--- src/rtl/vga_pkg.sv ---
// Shared VGA raster types and default 640x480@60 timing constants.
package vga_pkg;

   typedef logic [9:0] pos_t;

   localparam int unsigned H_DISPLAY_DEF = 640;
   localparam int unsigned H_FRONT_DEF   = 16;
   localparam int unsigned H_SYNC_DEF    = 96;
   localparam int unsigned H_BACK_DEF    = 48;
   localparam int unsigned V_DISPLAY_DEF = 480;
   localparam int unsigned V_FRONT_DEF   = 10;
   localparam int unsigned V_SYNC_DEF    = 2;
   localparam int unsigned V_BACK_DEF    = 33;

   localparam int unsigned H_TOTAL_DEF =
      H_DISPLAY_DEF + H_FRONT_DEF + H_SYNC_DEF + H_BACK_DEF;
   localparam int unsigned V_TOTAL_DEF =
      V_DISPLAY_DEF + V_FRONT_DEF + V_SYNC_DEF + V_BACK_DEF;

   function automatic logic in_window(input pos_t pos, input pos_t lo, input pos_t hi);
      return (pos >= lo) && (pos <= hi);
   endfunction

endpackage

--- src/rtl/pixel_tick_gen.sv ---
// Divides the system clock by CLK_DIV; tick_o marks the last clock of each pixel.
module pixel_tick_gen #(
   parameter int unsigned CLK_DIV = 2
) (
   input  logic clk_i,
   input  logic reset_i,
   output logic tick_o
);

   localparam int unsigned DIV_W = (CLK_DIV > 1) ? $clog2(CLK_DIV) : 1;
   localparam logic [DIV_W-1:0] DIV_LAST = DIV_W'(CLK_DIV - 1);

   if (CLK_DIV == 0) begin : g_bad_div
      $error("pixel_tick_gen: CLK_DIV must be at least 1");
   end

   logic [DIV_W-1:0] r_div;

   always_ff @(posedge clk_i or negedge reset_i) begin
      if (!reset_i) begin
         r_div <= '0;
      end else if (r_div == DIV_LAST) begin
         r_div <= '0;
      end else begin
         r_div <= r_div + 1'b1;
      end
   end

   // Gating with reset keeps the tick low in reset even when CLK_DIV=1.
   assign tick_o = reset_i & (r_div == DIV_LAST);

endmodule

--- src/rtl/vga_timing.sv ---
// VGA raster timing: position counters, registered sync/blanking, line/frame strobes.
module vga_timing
   import vga_pkg::*;
#(
   parameter int unsigned H_DISPLAY        = H_DISPLAY_DEF,
   parameter int unsigned H_FRONT          = H_FRONT_DEF,
   parameter int unsigned H_SYNC           = H_SYNC_DEF,
   parameter int unsigned H_BACK           = H_BACK_DEF,
   parameter int unsigned V_DISPLAY        = V_DISPLAY_DEF,
   parameter int unsigned V_FRONT          = V_FRONT_DEF,
   parameter int unsigned V_SYNC           = V_SYNC_DEF,
   parameter int unsigned V_BACK           = V_BACK_DEF,
   parameter int unsigned CLK_DIV          = 2,
   parameter bit          SYNC_ACTIVE_HIGH = 1'b0
) (
   input  logic clk_i,
   input  logic reset_i,
   output pos_t hpos_o,
   output pos_t vpos_o,
   output logic hsync_o,
   output logic vsync_o,
   output logic display_on_o,
   output logic pixel_tick_o,
   output logic line_start_o,
   output logic frame_start_o
);

   localparam int unsigned H_TOTAL = H_DISPLAY + H_FRONT + H_SYNC + H_BACK;
   localparam int unsigned V_TOTAL = V_DISPLAY + V_FRONT + V_SYNC + V_BACK;

   if (H_TOTAL > 1024 || V_TOTAL > 1024) begin : g_bad_total
      $error("vga_timing: H_TOTAL and V_TOTAL must not exceed 1024");
   end

   localparam pos_t H_LAST   = pos_t'(H_TOTAL - 1);
   localparam pos_t V_LAST   = pos_t'(V_TOTAL - 1);
   localparam pos_t H_VIS    = pos_t'(H_DISPLAY);
   localparam pos_t V_VIS    = pos_t'(V_DISPLAY);
   localparam pos_t HS_FIRST = pos_t'(H_DISPLAY + H_FRONT);
   localparam pos_t HS_LAST  = pos_t'(H_DISPLAY + H_FRONT + H_SYNC - 1);
   localparam pos_t VS_FIRST = pos_t'(V_DISPLAY + V_FRONT);
   localparam pos_t VS_LAST  = pos_t'(V_DISPLAY + V_FRONT + V_SYNC - 1);

   logic w_tick;
   pos_t r_hpos;
   pos_t r_vpos;
   pos_t w_hpos_next;
   pos_t w_vpos_next;
   logic r_hsync;
   logic r_vsync;
   logic r_display_on;
   logic w_hs_act;
   logic w_vs_act;
   logic w_de;

   pixel_tick_gen #(
      .CLK_DIV (CLK_DIV)
   ) u_pixel_tick_gen (
      .clk_i   (clk_i),
      .reset_i (reset_i),
      .tick_o  (w_tick)
   );

   always_comb begin
      w_hpos_next = r_hpos;
      w_vpos_next = r_vpos;
      if (w_tick) begin
         if (r_hpos == H_LAST) begin
            w_hpos_next = '0;
            w_vpos_next = (r_vpos == V_LAST) ? '0 : r_vpos + 1'b1;
         end else begin
            w_hpos_next = r_hpos + 1'b1;
         end
      end
   end

   // Decode from next-state so the registered flags line up with the registered position.
   always_comb begin
      w_hs_act = in_window(w_hpos_next, HS_FIRST, HS_LAST);
      w_vs_act = in_window(w_vpos_next, VS_FIRST, VS_LAST);
      w_de     = (w_hpos_next < H_VIS) && (w_vpos_next < V_VIS);
   end

   always_ff @(posedge clk_i or negedge reset_i) begin
      if (!reset_i) begin
         r_hpos       <= '0;
         r_vpos       <= '0;
         r_hsync      <= ~SYNC_ACTIVE_HIGH;
         r_vsync      <= ~SYNC_ACTIVE_HIGH;
         r_display_on <= 1'b0;
      end else begin
         r_hpos       <= w_hpos_next;
         r_vpos       <= w_vpos_next;
         r_hsync      <= w_hs_act ? SYNC_ACTIVE_HIGH : ~SYNC_ACTIVE_HIGH;
         r_vsync      <= w_vs_act ? SYNC_ACTIVE_HIGH : ~SYNC_ACTIVE_HIGH;
         r_display_on <= w_de;
      end
   end

   assign hpos_o        = r_hpos;
   assign vpos_o        = r_vpos;
   assign hsync_o       = r_hsync;
   assign vsync_o       = r_vsync;
   assign display_on_o  = r_display_on;
   assign pixel_tick_o  = w_tick;
   assign line_start_o  = w_tick & (r_hpos == '0);
   assign frame_start_o = line_start_o & (r_vpos == '0);

endmodule
--- config.mk ---
export PLATFORM = asap7
export DESIGN_NAME = vga_timing
export DESIGN_NICKNAME = d
export VERILOG_FILES = /design/src/rtl/vga_pkg.sv /design/src/rtl/pixel_tick_gen.sv /design/src/rtl/vga_timing.sv
export SDC_FILE = /design/constraint.sdc
export NUM_CORES = 1
export LEC_CHECK = 0
export BUFFER_PORTS_ARGS = -buffer_cell BUFx2_ASAP7_75t_R
export CORE_MARGIN = 2
export CORE_UTILIZATION = 50
export CORNER = WC
export CTS_CLUSTER_DIAMETER = 5
export CTS_CLUSTER_SIZE = 10
export DETAILED_ROUTE_END_ITERATION = 10
export PLACE_DENSITY = 0.74
export SLEW_MARGIN = 10
export SYNTH_ARGS = -nofsm -noshare
export SYNTH_HDL_FRONTEND = slang
export SYNTH_SLANG_ARGS = --single-unit
--- constraint.sdc ---
# times in ps, capacitances in fF
create_clock -name clk_i -period 790 [get_ports clk_i]
set_clock_uncertainty 20 [all_clocks]
set_input_delay 79 -clock clk_i [delete_from_list [all_inputs] [get_ports clk_i]]
set_output_delay 79 -clock clk_i [all_outputs]
set_load 1 [all_outputs]
--- asap7_excerpts/config.mk ---
# Some lines of asap7/config.mk
# The design's config.mk overrides what is set with ?=.
export DONT_USE_CELLS          = *x1p*_ASAP7* *xp*_ASAP7*
export DONT_USE_CELLS          += SDF* ICG*
export IO_PLACER_H             ?= M4
export IO_PLACER_V             ?= M5
export PLACE_DENSITY ?= 0.60
export MIN_ROUTING_LAYER       ?= M2
export MIN_CLK_ROUTING_LAYER   ?= M4
export MAX_ROUTING_LAYER       ?= M7
--- asap7_excerpts/tech.lef ---
# Some lines of asap7/lef/asap7_tech_1x_201209.lef
LAYER M1
  TYPE ROUTING ;
  DIRECTION VERTICAL ;
  PITCH 0.036 ;
  WIDTH 0.018 ;
END M1
LAYER M2
  TYPE ROUTING ;
  DIRECTION HORIZONTAL ;
  WIDTH 0.018 ;
  PITCH 0.045 0.036 ;
END M2
LAYER M3
  TYPE ROUTING ;
  DIRECTION VERTICAL ;
  PITCH 0.036 ;
  WIDTH 0.018 ;
END M3
LAYER M4
  TYPE ROUTING ;
  DIRECTION HORIZONTAL ;
  PITCH 0.048 ;
  WIDTH 0.024 ;
END M4
LAYER M5
  TYPE ROUTING ;
  DIRECTION VERTICAL ;
  PITCH 0.048 ;
  WIDTH 0.024 ;
END M5
LAYER M6
  TYPE ROUTING ;
  DIRECTION HORIZONTAL ;
  PITCH 0.064 ;
  WIDTH 0.032 ;
END M6
LAYER M7
  TYPE ROUTING ;
  DIRECTION VERTICAL ;
  PITCH 0.064 ;
  WIDTH 0.032 ;
  TYPE ROUTING ;
  DIRECTION VERTICAL ;
END M7
# Some lines of asap7/lef/asap7sc7p5t_28_R_1x_220121a.lef
SITE asap7sc7p5t
  CLASS CORE ;
  SIZE 0.054 BY 0.270 ;
END asap7sc7p5t
--- asap7_excerpts/setRC.tcl ---
# Some lines of asap7/setRC.tcl
# kohm/um and fF/um, for estimates until the routed wires are extracted.
set_layer_rc -layer M2 -resistance 4.62311E-02 -capacitance 1.84542E-01
set_layer_rc -layer M3 -resistance 3.63251E-02 -capacitance 1.53955E-01
set_layer_rc -layer M4 -resistance 2.03083E-02 -capacitance 1.89434E-01
set_layer_rc -layer M5 -resistance 1.93005E-02 -capacitance 1.71593E-01
set_layer_rc -layer M6 -resistance 1.18619E-02 -capacitance 1.76146E-01
set_layer_rc -layer M7 -resistance 1.25311E-02 -capacitance 1.47030E-01
set_wire_rc -signal -resistance 3.23151E-02 -capacitance 1.73323E-01
set_wire_rc -clock -resistance 5.13971E-02 -capacitance 1.44549E-01
--- asap7_excerpts/cells.lib ---
/* Parts of the Liberty data used for synthesis and timing (excerpt, values as in the source). It
   holds, for a selection of cell families, the type with the most instances after synthesis of run
   1. Some cells of the worst setup path after synthesis of run 1 are included. Delay tables are
   given for some arcs of that path, cut to the rows and columns near its slews and loads. Of an
   arc's conditions, only those that set its delay on the path are kept. Further tables are
   examples, with their first few index points only. All files have the units and conditions of the
   first. Everything else is left out. */
/* asap7/lib/NLDM/asap7sc7p5t_INVBUF_RVT_SS_nldm_220122.lib.gz */
library (asap7sc7p5t_INVBUF_RVT_SS_nldm_211120) {
  delay_model : table_lookup;
  capacitive_load_unit (1,ff);
  leakage_power_unit : "1pW";
  time_unit : "1ps";
  voltage_unit : "1V";
  input_threshold_pct_fall : 50;
  input_threshold_pct_rise : 50;
  nom_temperature : 100;
  nom_voltage : 0.63;
  output_threshold_pct_fall : 50;
  output_threshold_pct_rise : 50;
  slew_lower_threshold_pct_fall : 10;
  slew_lower_threshold_pct_rise : 10;
  slew_upper_threshold_pct_fall : 90;
  slew_upper_threshold_pct_rise : 90;
  operating_conditions (PVT_0P63V_100C) {
    process : 1;
    temperature : 100;
    voltage : 0.63;
  }
  lu_table_template (delay_template_7x7_x1) {
    variable_1 : input_net_transition;
    variable_2 : total_output_net_capacitance;
  }
  cell (BUFx6f_ASAP7_75t_R) {
    area : 0.1458;
    pin (Y) {
      direction : output;
      function : "A";
      timing () {
        related_pin : "A";
        timing_sense : positive_unate;
        timing_type : combinational;
        cell_fall (delay_template_7x7_x1) {
          index_1 ("10, 20, 40");
          index_2 ("2.88, 5.76, 11.52");
          values ( \
            "25.3251, 28.6431, 34.2268", \
            "28.8082, 32.1925, 37.8381", \
            "35.6888, 39.0962, 44.7122" \
          );
        }
      }
    }
    pin (A) {
      direction : input;
      capacitance : 1.11924;
    }
  }
  cell (INVx1_ASAP7_75t_R) {
    area : 0.04374;
    leakage_power () {
      value : 707.158;
    }
    pin (Y) {
      direction : output;
      function : "!A";
    }
    pin (A) {
      direction : input;
      capacitance : 0.578766;
    }
  }
}
/* asap7/lib/NLDM/asap7sc7p5t_OA_RVT_SS_nldm_211120.lib.gz */
library (asap7sc7p5t_OA_RVT_SS_nldm_211120) {
  lu_table_template (delay_template_7x7_x1) {
    variable_1 : input_net_transition;
    variable_2 : total_output_net_capacitance;
  }
  cell (OA211x2_ASAP7_75t_R) {
    area : 0.11664;
    pin (Y) {
      direction : output;
      function : "(A1 * B * C) + (A2 * B * C)";
      timing () {
        related_pin : "C";
        timing_sense : positive_unate;
        timing_type : combinational;
        when : "(A1 * A2 * B)";
        cell_fall (delay_template_7x7_x1) {
          index_1 ("10, 20, 40");
          index_2 ("1.44, 2.88");
          values ( \
            "56.8892, 63.1709", \
            "60.2558, 66.5479", \
            "67.6786, 73.9354" \
          );
        }
      }
    }
    pin (A1) {
      direction : input;
      capacitance : 0.452518;
    }
    pin (A2) {
      direction : input;
      capacitance : 0.481403;
    }
    pin (B) {
      direction : input;
      capacitance : 0.364942;
    }
    pin (C) {
      direction : input;
      capacitance : 0.375156;
    }
  }
}
/* asap7/lib/NLDM/asap7sc7p5t_SEQ_RVT_SS_nldm_220123.lib */
library (asap7sc7p5t_SEQ_RVT_SS_nldm_220123) {
  lu_table_template (delay_template_7x7) {
    variable_1 : input_net_transition;
    variable_2 : total_output_net_capacitance;
  }
  power_lut_template (passive_power_template_7x1) {
    variable_1 : input_transition_time;
  }
  cell (DFFASRHQNx1_ASAP7_75t_R) {
    area : 0.37908;
    leakage_power () {
      value : 4004.39;
    }
    pin (QN) {
      direction : output;
      function : "IQN";
      timing () {
        related_pin : "CLK";
        timing_sense : non_unate;
        timing_type : rising_edge;
        cell_fall (delay_template_7x7) {
          index_1 ("5, 10");
          index_2 ("1.44, 2.88, 5.76");
          values ( \
            "89.6984, 103.894, 124.444", \
            "91.5516, 105.75, 126.286" \
          );
        }
      }
    }
    pin (CLK) {
      direction : input;
      capacitance : 0.433982;
      internal_power () {
        when : "(!D * !RESETN * !SETN * !QN)";
        rise_power (passive_power_template_7x1) {
          index_1 ("5, 10, 20");
          values ( \
            "0.212268, 0.210696, 0.208206" \
          );
        }
      }
    }
    pin (D) {
      direction : input;
      capacitance : 0.527811;
    }
    pin (RESETN) {
      direction : input;
      capacitance : 0.704025;
    }
    pin (SETN) {
      direction : input;
      capacitance : 1.02641;
    }
    ff (IQN,IQNN) {
      clear : "!SETN";
      clocked_on : "CLK";
      next_state : "!D";
      preset : "!RESETN";
    }
  }
}
/* asap7/lib/NLDM/asap7sc7p5t_SIMPLE_RVT_SS_nldm_211120.lib.gz */
library (asap7sc7p5t_SIMPLE_RVT_SS_nldm_211120) {
  lu_table_template (delay_template_7x7_x1) {
    variable_1 : input_net_transition;
    variable_2 : total_output_net_capacitance;
  }
  power_lut_template (power_template_7x7_x1) {
    variable_1 : input_transition_time;
    variable_2 : total_output_net_capacitance;
  }
  cell (OR3x1_ASAP7_75t_R) {
    area : 0.08748;
    pin (Y) {
      direction : output;
      function : "(A) + (B) + (C)";
      timing () {
        related_pin : "C";
        timing_sense : positive_unate;
        timing_type : combinational;
        cell_fall (delay_template_7x7_x1) {
          index_1 ("10, 20, 40");
          index_2 ("0.72, 1.44");
          values ( \
            "44.2832, 49.8127", \
            "46.2898, 51.8108", \
            "49.9615, 55.4759" \
          );
        }
      }
    }
    pin (A) {
      direction : input;
      capacitance : 0.549179;
    }
    pin (B) {
      direction : input;
      capacitance : 0.510903;
    }
    pin (C) {
      direction : input;
      capacitance : 0.511424;
    }
  }
  cell (OR5x1_ASAP7_75t_R) {
    area : 0.11664;
    pin (Y) {
      direction : output;
      function : "(A) + (B) + (C) + (D) + (E)";
      timing () {
        related_pin : "D";
        timing_sense : positive_unate;
        timing_type : combinational;
        cell_fall (delay_template_7x7_x1) {
          index_1 ("40, 80, 160");
          index_2 ("1.44, 2.88");
          values ( \
            "82.9926, 94.1743", \
            "88.6694, 99.8168", \
            "96.4455, 108.16" \
          );
        }
      }
    }
    pin (A) {
      direction : input;
      capacitance : 0.483058;
    }
    pin (B) {
      direction : input;
      capacitance : 0.434739;
    }
    pin (C) {
      direction : input;
      capacitance : 0.433194;
    }
    pin (D) {
      direction : input;
      capacitance : 0.434474;
    }
    pin (E) {
      direction : input;
      capacitance : 0.47167;
    }
  }
  cell (OR5x2_ASAP7_75t_R) {
    area : 0.13122;
    pin (Y) {
      direction : output;
      function : "(A) + (B) + (C) + (D) + (E)";
      timing () {
        related_pin : "B";
        timing_sense : positive_unate;
        timing_type : combinational;
        cell_fall (delay_template_7x7_x1) {
          index_1 ("20, 40, 80");
          index_2 ("2.88, 5.76, 11.52");
          values ( \
            "90.2628, 102.862, 122.645", \
            "93.9344, 106.521, 126.313", \
            "102.104, 114.688, 134.545" \
          );
        }
      }
    }
    pin (A) {
      direction : input;
      capacitance : 0.482378;
    }
    pin (B) {
      direction : input;
      capacitance : 0.432073;
    }
    pin (C) {
      direction : input;
      capacitance : 0.430421;
    }
    pin (D) {
      direction : input;
      capacitance : 0.432765;
    }
    pin (E) {
      direction : input;
      capacitance : 0.470521;
    }
  }
  cell (XNOR2x1_ASAP7_75t_R) {
    area : 0.17496;
    pin (Y) {
      direction : output;
      function : "(A * B) + (!A * !B)";
      timing () {
        related_pin : "B";
        timing_sense : positive_unate;
        timing_type : combinational;
        when : "A";
        cell_fall (delay_template_7x7_x1) {
          index_1 ("40, 80");
          index_2 ("1.44, 2.88, 5.76");
          values ( \
            "41.4012, 48.2223, 61.1759", \
            "50.9787, 57.9874, 70.9443" \
          );
        }
      }
    }
    pin (A) {
      direction : input;
      capacitance : 1.3931;
    }
    pin (B) {
      direction : input;
      capacitance : 1.40192;
    }
  }
  cell (XNOR2x2_ASAP7_75t_R) {
    area : 0.16038;
    leakage_power () {
      value : 3279.96;
    }
    pin (Y) {
      direction : output;
      function : "(A * B) + (!A * !B)";
      internal_power () {
        related_pin : "B";
        when : "!A";
        rise_power (power_template_7x7_x1) {
          index_1 ("5, 10, 20");
          index_2 ("1.44, 2.88");
          values ( \
            "0.379542, 0.384957", \
            "0.376069, 0.38137", \
            "0.372643, 0.377975" \
          );
        }
      }
    }
    pin (A) {
      direction : input;
      capacitance : 0.902191;
    }
    pin (B) {
      direction : input;
      capacitance : 0.858791;
    }
  }
}
# Word level (Yosys, flattened, before mapping)
# Cells that the tools add are included.
[word_totals] ff_bits=24 in_bits=2 out_inout_bits=26 wordCells=33
[classes] addsub=3 order_cmp=6 n_eq_ne=2 n_mux=8 bitwise_logic=3 reduce_logical=5
[ops] operator="$mux 10" count=5
[ops] operator="$add 10x1->10 const B" count=2
[ops] operator="$eq 10x10->1 const B" count=2
[ops] operator="$logic_not 10->1" count=2
[ops] operator="$ge 10x10->1 const B" count=1
[ops] operator="$ge 10x9->1 const B" count=1
[ops] operator="$le 10x10->1 const B" count=1
[ops] operator="$le 10x9->1 const B" count=1
[ops] operator="$lt 10x10->1 const B" count=1
[ops] operator="$lt 10x9->1 const B" count=1
[ops] operator="$and 1x1->1" count=3
[ops] operator="$logic_and 1x1->1" count=3
[ops] operator="$mux 1" count=3
[ops] operator="$add 1x1->1 const B" count=1

# Longest topological paths before layout
# Gate-level depths: netlist of run 1.
[logic_depth] depth_word=7 ltp_mapped=7 ltp_nobuf=5

# Cells and area by module
# A second synthesis of run 1 with hierarchy kept.
[hier_totals] hier_cells=144 hier_area_um2=20.499
[modules_own_cells] mod="vga_timing" instances=1 cells_per_inst=140 area_per_inst_um2=19.873 seq_area_each_um2=8.719
[modules_own_cells] mod="pixel_tick_gen" instances=1 cells_per_inst=4 area_per_inst_um2=0.627 seq_area_each_um2=0.379

# Worst setup path after synthesis of run 1
# Ideal clock, no wire load.
[synth_path] path_kind="reg-to-reg" startpoint="reg r_hpos[3] (netlist: hpos_o[3])" endpoint="reg r_display_on (netlist: display_on_o)" setup_ps=10.6 t_arrival_ps=477.6 required_ps=759.4 setup_slack_ps=281.8 stages_incl_launch_ff=7 n_path_buf=1 period_less_slack_ps=508.2 path_cell_list="DFFASRHQNx1 OR5x2 OR5x1 XNOR2x1 OR3x1 OA211x2 BUFx6f"
[synth_between] elab_chain_cells=5 elab_cells_between_ends=9 cone_classes="add/sub (1); order compare (2); eq/ne (1); mux (4); reduce/logical (1)"
[synth_lines] element="start, declared" line_no="vga_timing.sv:45" source="pos_t r_hpos;"
[synth_lines] element="start signal, assigned" line_no="vga_timing.sv:92" source="r_hpos <= w_hpos_next;"
[synth_lines] element="$add 10x1->10 or $eq 10x10->1 (tied branches)" line_no="vga_timing.sv:72, vga_timing.sv:68"
[synth_lines] element="$mux 10" line_no="vga_timing.sv:68" source="if (r_hpos == H_LAST) begin"
[synth_lines] element="$mux 10" line_no="vga_timing.sv:67" source="if (w_tick) begin"
[synth_lines] element="$lt 10x10->1 or $lt 10x9->1 (tied branches)" line_no="vga_timing.sv:81" source="w_de = (w_hpos_next < H_VIS) && (w_vpos_next < V_VIS);"
[synth_lines] element="$logic_and 1x1->1 *" line_no="vga_timing.sv:81"
[synth_lines] element="named net w_de" line_no="vga_timing.sv:54" source="logic w_de;"
[synth_lines] element="end signal, assigned" line_no="vga_timing.sv:96" source="r_display_on <= w_de;"
[synth_lines] element="end, declared" line_no="vga_timing.sv:51" source="logic r_display_on;"
# The timed path passes the listed nets; every way through them passes the cells marked *.

# Worst setup path after layout of run 1
[layout_path] startpoint="reg u_pixel_tick_gen.r_div" endpoint="out frame_start_o"
[layout_between] elab_chain_cells=3
[layout_lines] element="start, declared" line_no="pixel_tick_gen.sv:17" source="logic [DIV_W-1:0] r_div;"
[layout_lines] element="start signal, assigned" line_no="pixel_tick_gen.sv:25" source="r_div <= r_div + 1'b1;"
[layout_lines] element="$and 1x1->1" line_no="pixel_tick_gen.sv:30" source="assign tick_o = reset_i & (r_div == DIV_LAST);"
[layout_lines] element="$and 1x1->1" line_no="vga_timing.sv:106" source="assign line_start_o = w_tick & (r_hpos == '0);"
[layout_lines] element="$and 1x1->1" line_no="vga_timing.sv:107" source="assign frame_start_o = line_start_o & (r_vpos == '0);"
[layout_lines] element="end, declared" line_no="vga_timing.sv:25" source="output logic frame_start_o"
# No other way between the ends.

# The excerpt's cells in the synthesized netlist of run 1
[synth_cell_usage] cell="INVx1" count=32 total_area_um2=1.400
[synth_cell_usage] cell="DFFASRHQNx1" count=24 total_area_um2=9.098
[synth_cell_usage] cell="XNOR2x2" count=10 total_area_um2=1.604
[synth_cell_usage] cell="OA211x2" count=5 total_area_um2=0.583
[synth_cell_usage] cell="OR5x1" count=5 total_area_um2=0.583
[synth_cell_usage] cell="OR3x1" count=5 total_area_um2=0.437
[synth_cell_usage] cell="BUFx6f" count=2 total_area_um2=0.292
[synth_cell_usage] cell="OR5x2" count=2 total_area_um2=0.262
[synth_cell_usage] cell="XNOR2x1" count=1 total_area_um2=0.175
[synth_cell_usage] cell="types not in the excerpt (23)" count=60 total_area_um2=6.255
[synth_cell_usage] cell="total" count=146 total_area_um2=20.689

# Slew, load and delay along the worst setup path after synthesis of run 1
# Ideal clock, no wire load.
[synth_launch] path_kind="reg-to-reg" launch_clk_at_ps=0.0
[synth_path_arcs] cell="DFFASRHQNx1" pins="CLK->QN" edge_in_out="rise->fall" in_slew_ps=0.0 fanout=6 output_load_fF=3.62 cell_delay_ps=107.3 out_arrival_ps=107.3
[synth_path_arcs] cell="OR5x2" pins="B->Y" edge_in_out="fall->fall" in_slew_ps=67.0 fanout=5 output_load_fF=3.14 cell_delay_ps=100.6 out_arrival_ps=207.9
[synth_path_arcs] cell="OR5x1" pins="D->Y" edge_in_out="fall->fall" in_slew_ps=42.8 fanout=3 output_load_fF=2.79 cell_delay_ps=93.8 out_arrival_ps=301.7
[synth_path_arcs] cell="XNOR2x1" pins="B->Y" edge_in_out="fall->fall" in_slew_ps=48.4 fanout=3 output_load_fF=1.95 cell_delay_ps=45.8 out_arrival_ps=347.6
[synth_path_arcs] cell="OR3x1" pins="C->Y" edge_in_out="fall->fall" in_slew_ps=31.7 fanout=1 output_load_fF=0.37 cell_delay_ps=45.7 out_arrival_ps=393.3
[synth_path_arcs] cell="OA211x2" pins="C->Y" edge_in_out="fall->fall" in_slew_ps=15.4 fanout=1 output_load_fF=1.12 cell_delay_ps=57.3 out_arrival_ps=450.6
[synth_path_arcs] cell="BUFx6f" pins="A->Y" edge_in_out="fall->fall" in_slew_ps=22.9 fanout=1 output_load_fF=0.52 cell_delay_ps=27.0 out_arrival_ps=477.6
[synth_path_end] t_arrival_ps=477.6 required_ps=759.4 setup_slack_ps=281.8

==> impl_results.md, run 1 <==
* Cell-internal power at between 0.00005 and 0.00006 W
* Via Count at roughly 1.5k
* Starting density of the core at 0.5228
* Pins Over Slew Limit at 0
* GRT Total Usage at 0.04806
* WHS at a little over 30 ps
* CP arrival at 496 ps
* PnR Total Power at 0.00008750 W
* CP required at 691 ps
* Die height at 10.43 um
* Post-CTS Resized at 0
* Fin. Hold Viols at 0
* Setup repair bufs after CTS at 0
* Fmax at 1.681 GHz
* Crit path kind: reg2out
* Worst slew pin tran at 134.1 ps
* Reg power frac at 0.449
* Final worst path period share at 0.7531
* Area grow syn2layout at 21.21%
* Cell area after layout at 25.08 um2
* Power per cell area at 3489 mW/mm2
* Port Buf Inserts at 27
* Max transition margin at 0.5811
* Max-cap violations at 0
* Synthesized area per cell at 0.1417 um2
* IO Pins at 28
* Leak at between 200 and 250 nW
* CTS Sinks at 24
* Startpoint types: flip-flop
* Clk root buf: BUFx2
* First-pass GRT wire length at 699 um
* Vias in the first global route at 1,420
* Min setup slack post-route at about 200 ps
* Post-CTS Hold Fix Bufs at 2
* Row Count at 23
* Switching Share at 0.3549
* Core footprint at 39.57 um2
* FF-to-FF setup slack at 284 ps
* H-tree depth at 1
* TNS Setup at 0 ps
* Cell taking the most area after synthesis: DFFASRHQNx1
* Status: finished clean
* Final Wtd Congestion at 0.5001
* Peak supply drop at 0.0008243 V
* Psw at just over 0.00003 W
* Seq/Total Area, Yosys at 0.4397
* Vias per inst at 6.237
* Synth top area share at 0.4397
* Synth cell count leaders: INVx1 (32), DFFASRHQNx1 (24), XNOR2x2 (10)
* Share of layout cells above drive strength 1 at 0.3367
* WL per Instance at 1.718 um
* Num CTS Buffers at 3
* Combinational power share at 0.385
* #FFs+latches synth at 24
* Clock power share at 0.166
* Setup crit end kind: output port
* Synth cell types at 32
* Warnings from Yosys at 1
* Syn Inst Count at 146
* Largest net degree at the start of global routing at 17
* CTS clk-pin slew, worst paths at a little over 60 ps
* Worst hold path type: in2async
* Post-layout nets at 202
* Clock Path Buffers at 2
* Pre-antenna DRT Iters at 3
* Post-Syn Area at 20.69 um2
* Post-synth ARST share at 1.000
* Clock latency on the worst-skew pair at 72 ps
* Placed Instance Area at about 25 um2
* CTS tree: built
* Worst-path fanout max at 8
* Most common cell in the netlist: INVx1
* Die ar. at about 110 um2
* R2R depth at 5
* N_diodes at 0
* Drt initial violations at 47
* Final setup vio count at 0
* Grt total ovfl at 0
* RSZ-0062 raised after global routing: false
* DRC violations left at 0
* Die Wd at 10.43 um
* Final Critical Period at 594.9 ps
* Routed wire length at roughly 420 um
* Antenna Nets Post-Route at 0
* Primary FF master, synth: DFFASRHQNx1
* DP Wirelength at 341 um
* Worst slack, placed at 278.8 ps
* Largest cells by area after synthesis: DFFASRHQNx1 (44%), XNOR2x2 (7.8%), INVx1 (6.8%)
-- worst max-delay path: stages (launching register included) --
cell,delay [ps]
DFFASRHQNx1,141
INVx1,40
AND5x1,87
AND5x1,75
AND4x1,49
BUFx2,30
-- power groups by stage --
| stage | Sequential [W] | Combinational (W) | Clock (W) |
|---|---|---|---|
| CTS | 0.0000392 | 0.0000342 | 0.0000148 |
| global route | 0.0000398 | 0.0000357 | 0.0000155 |
| detailed placement | 0.0000399 | 0.0000340 | 0 |
| global placement | 0.0000398 | 0.0000335 | 0 |
| floorplan | 0.0000377 | 0.0000269 | 0 |
| finish | 0.0000393 | 0.0000337 | 0.0000146 |
-- final timing paths --
path,to,start
worst min-delay path,vpos_o[3]$_DFF_PN0_,reset_i
worst max register to register,display_on_o$_DFF_PN0_,hpos_o[3]$_DFF_PN0_
min in group clk_i,u_pixel_tick_gen.r_div$_DFF_PN0_,u_pixel_tick_gen.r_div$_DFF_PN0_
max in group asynchronous,hsync_o$_DFF_PN1_,reset_i
worst max-delay path,frame_start_o,u_pixel_tick_gen.r_div$_DFF_PN0_
worst min register to register,u_pixel_tick_gen.r_div$_DFF_PN0_,u_pixel_tick_gen.r_div$_DFF_PN0_
-- layer usage --
layer,wire length (um),up-vias,global-route usage,part of all wire
M6,0,0,0,0
M5,9,0,0.009811,0.021
M1,-,574,-,-
M4,40,16,0.01798,0.095
M3,218,107,0.09753,0.52
M2,153,831,0.1070,0.36
M7,0,-,0,0
-- cells in the final DEF (no fill, tap or decap), types with 2 or more instances in the layout --
master,n
AND2x2,5
AND3x1,9
AND4x1,2
AND5x1,4
AO21x1,5
BUFx2,33
DFFASRHQNx1,24
INVx1,32
NAND2x1,4
NOR2x1,5
NOR3x1,2
OA211x2,5
OA31x2,2
OAI21x1,3
OR2x2,3
OR3x1,5
OR4x1,5
OR5x1,5
OR5x2,2
TIEHIx1,24
XNOR2x2,10
-- registers in the layout, indices dropped and copies added (netlist names) --
register,cells
hpos_o,10
display_on_o,1
vsync_o,1
vpos_o,10
u_pixel_tick_gen.r_div,1
hsync_o,1
-- cells by family (layout without fill, tap and decap cells) --
group,Yosys count,after routing,synth area share
AND/OR/NAND/NOR,55,55,0.2692
buffers and inverters,37,67,0.09655
flip-flops,24,24,0.4397
AO/OA/AOI/OAI,18,18,0.1064
XOR/XNOR,11,11,0.08598
other,1,24,0.002114
-- cell type report --
cell class              count  area, um2
multi-input cells          84      9.550
fillers                   220      14.49
repair buffers             30      2.187
well taps                  46      1.341
flip-flops and latches     24      9.098
clock buffers               4     0.3937
inverters                  33      1.458
tie cells                  24      1.050
-- per-stage QoR --
step,utilization,std cells
finish,0.6338,245
global route,0.6338,245
CTS,0.6338,245
detailed placement,0.6201,239
global placement,0.6201,239
floorplan,-,169
Note: power is estimated with default switching activity, not from simulation.
==> run 2, diff against run 1 <==
- clock period: 790 -> 625 ps (I/O delays scaled with it)
==> run 2 against run 1 <==
Against the previous run:
- final cell count down 0.41%
- worst setup slack worse by 140 ps
- clock power down 5%
- register-to-register slack worse by 160 ps
- largest cell class unchanged
- first-iteration DRC count down 49%
- non-clock buffer count unchanged
- worst hold slack worse by 18 ps
- clock-buffer cell count down 1
- critical endpoint unchanged
- sequential share of layout area up 0.19 points
- design area down 0.52%
- critical path depth unchanged
- combinational power up 31%
==> impl_results.md, run 2 (synthesis results as in run 1) <==
* Status: finished clean
* Bufs and invs on worst path at 2 (unchanged)
* Starting density of the core at 0.5228 (unchanged)
* Worst slew pin tran at 117.1 ps (-17.00 ps)
* Final setup vio count at 0 (unchanged)
* Vias per inst at 6.246 (+0.15%)
* Largest net degree at the start of global routing at 27 (+10)
* Post-layout nets at 202 (unchanged)
* DP Wirelength at 356.8 um (+4.6%)
* Via Count at 1,524 (-0.26%)
* IO Pins at 28 (unchanged)
* First-pass GRT wire length at 707 um (+1.1%)
* Final Critical Period at 571.2 ps
* CTS Sinks at 24 (unchanged)
* Clock Path Buffers at 2 (unchanged)
* H-tree depth at 1 (unchanged)
* Drt initial violations at 24 (-49%)
* R2R depth at 5 (unchanged)
* Port Buf Inserts at 27 (unchanged)
* TNS Setup at 0 ps (unchanged)
* Reg-to-Reg Start: hpos_o[3]$_DFF_PN0_
* DRC violations left at 0 (unchanged)
* CTS clk-pin slew, worst paths at 59 ps (-2 ps)
* Setup crit end kind: output port
* Pre-antenna DRT Iters at 2 (-1)
* Post-CTS Hold Fix Bufs at 1 (-1)
* Die ar. at 108.8 um2 (unchanged)
* Min setup slack post-route at 53.82 ps (-141.3 ps)
* Max-cap violations at 0 (unchanged)
* Startpoint types: flip-flop
* Fmax at approximately 1.8 GHz
* Area grow syn2layout at 20.58%
* WL per Instance at 1.775 um (+3.3%)
* Post-CTS Resized at 0 (unchanged)
* Die Wd at 10.43 um (unchanged)
* Core footprint at 39.57 um2 (unchanged)
* Worst hold path type: in2async
* RSZ-0062 raised after global routing: false
* Clk root buf: BUFx2
* Pins Over Slew Limit at 0 (unchanged)
* Commonest non-fill, non-tap cells in the layout: INVx1 (32), BUFx2 (32), DFFASRHQNx1 (24), TIEHIx1 (24), XNOR2x2 (10)
* CP arrival at 489 ps (-7 ps)
* Peak supply drop at 0.0009559 V (+16%)
* CP required at 543 ps (-148 ps)
* Cell family with most CP delay: simple AND/OR/NAND/NOR gates
* CP dominant cell by count: AND5x1
* Placed Instance Area at 24.65 um2 (+0.48%)
* FF-to-FF setup slack at 124 ps (-161 ps)
* Share of layout cells above drive strength 1 at 0.3333 (-0.003350)
* Num CTS Buffers at 3 (unchanged)
* Final worst path period share at 0.9139
* Slowest cell delay on critical path at 138 ps (-3 ps)
* Leak at 240.7 nW (-0.88%)
* Worst path slowest cell: DFFASRHQNx1
* Vias in the first global route at 1,451 (+2.2%)
* Clock latency on the worst-skew pair at 70 ps (-2 ps)
* Worst slack, placed at 129.9 ps (-148.9 ps)
* Worst-path fanout max at 8 (unchanged)
* CTS tree: built
* Power per cell area at 4281 mW/mm2 (+23%)
* Die height at 10.43 um (unchanged)
* Grt total ovfl at 0 (unchanged)
* FF-to-FF End: display_on_o$_DFF_PN0_
* Worst path cell trace: INVx1, AND5x1, AND5x1, AND4x1, BUFx2
* GRT Total Usage at 0.04940 (+0.001347)
* Non-Filler Instances at 244 (-0.41%)
* Row Count at 23 (unchanged)
* Fin. Hold Viols at 0 (unchanged)
* N_diodes at 0 (unchanged)
* Routed wire length at 433 um (+2.9%)
* Setup repair bufs after CTS at 0 (unchanged)
* Post-Place Cells at 240 (+0.42%)
* Crit path kind: reg2out
* Max transition margin at 0.6342 (+0.05311)
* Final Wtd Congestion at 0.5248 (+4.9%)
* Antenna Nets Post-Route at 0 (unchanged)
* Cell area after layout at 24.95 um2 (-0.52%)
==> run 2: changes by cell type in the layout (fill, tap and decap cells not counted) <==
cell	delta
BUFx8	-1
BUFx2	-1
BUFx5	+1
==> run 2: worst max-delay path by stage <==
| stage | startpoint | endpoint | depth (start not counted) |
|---|---|---|---|
| 2_1_floorplan | hpos_o[3]$_DFF_PN0_ | display_on_o$_DFF_PN0_ | 6 |
| 3_3_place_gp | hpos_o[3]$_DFF_PN0_ | display_on_o$_DFF_PN0_ | 5 |
| 3_5_place_dp | hpos_o[3]$_DFF_PN0_ | display_on_o$_DFF_PN0_ | 5 |
| 4_1_cts | u_pixel_tick_gen.r_div$_DFF_PN0_ | frame_start_o | 5 |
| 5_1_grt | u_pixel_tick_gen.r_div$_DFF_PN0_ | frame_start_o | 5 |
| 6_report | u_pixel_tick_gen.r_div$_DFF_PN0_ | frame_start_o | 5 |
==> run 2: cell type report <==
| cell class | count | area, um2 |
|---|---|---|
| Inverter | 33 | 1.458 |
| Timing Repair Buffer | 30 | 2.231 |
| Tie cell | 24 | 1.050 |
| Multi-Input combinational cell | 84 | 9.550 |
| Clock buffer | 3 | 0.2187 |
| Fill cell | 231 | 14.62 |
| Sequential cell | 24 | 9.098 |
| Tap cell | 46 | 1.341 |
==> run 2: report_power, final <==
| group | switching (W) | internal (W) |
|---|---|---|
| logic | 0.0000207 | 0.0000233 |
| clock network | 0.00000987 | 0.00000390 |
| registers | 0.00000894 | 0.0000399 |
| total | 0.0000395 | 0.0000671 |
==> run 2: stage by stage <==
stage                       util  total power, W  hold WS [ps]
after floorplan                -      0.00008156       -0.3424
after global placement    0.6231      0.00009293         80.68
after detailed placement  0.6231      0.00009418         80.69
after CTS                 0.6304       0.0001076         13.75
after global routing      0.6304       0.0001111         11.92
final                     0.6304       0.0001068         13.26
==> run 2: worst register-to-register path: cells and delay by family, from the launching register on <==
kind,cells,stage delay [ps]
XOR/XNOR,1,49
AND/OR/NAND/NOR,3,247
flip-flops,1,129
AO/OA/AOI/OAI,1,56
==> run 2: routing by layer <==
metal	up-vias	wire length (um)	GRT usage	share of wire
M3	125	220	0.1057	0.51
M6	0	0	0	0
M1	573	-	-	-
M5	0	15	0.01585	0.035
M4	24	43	0.01908	0.099
M7	-	0	0	0
M2	802	153	0.09831	0.35
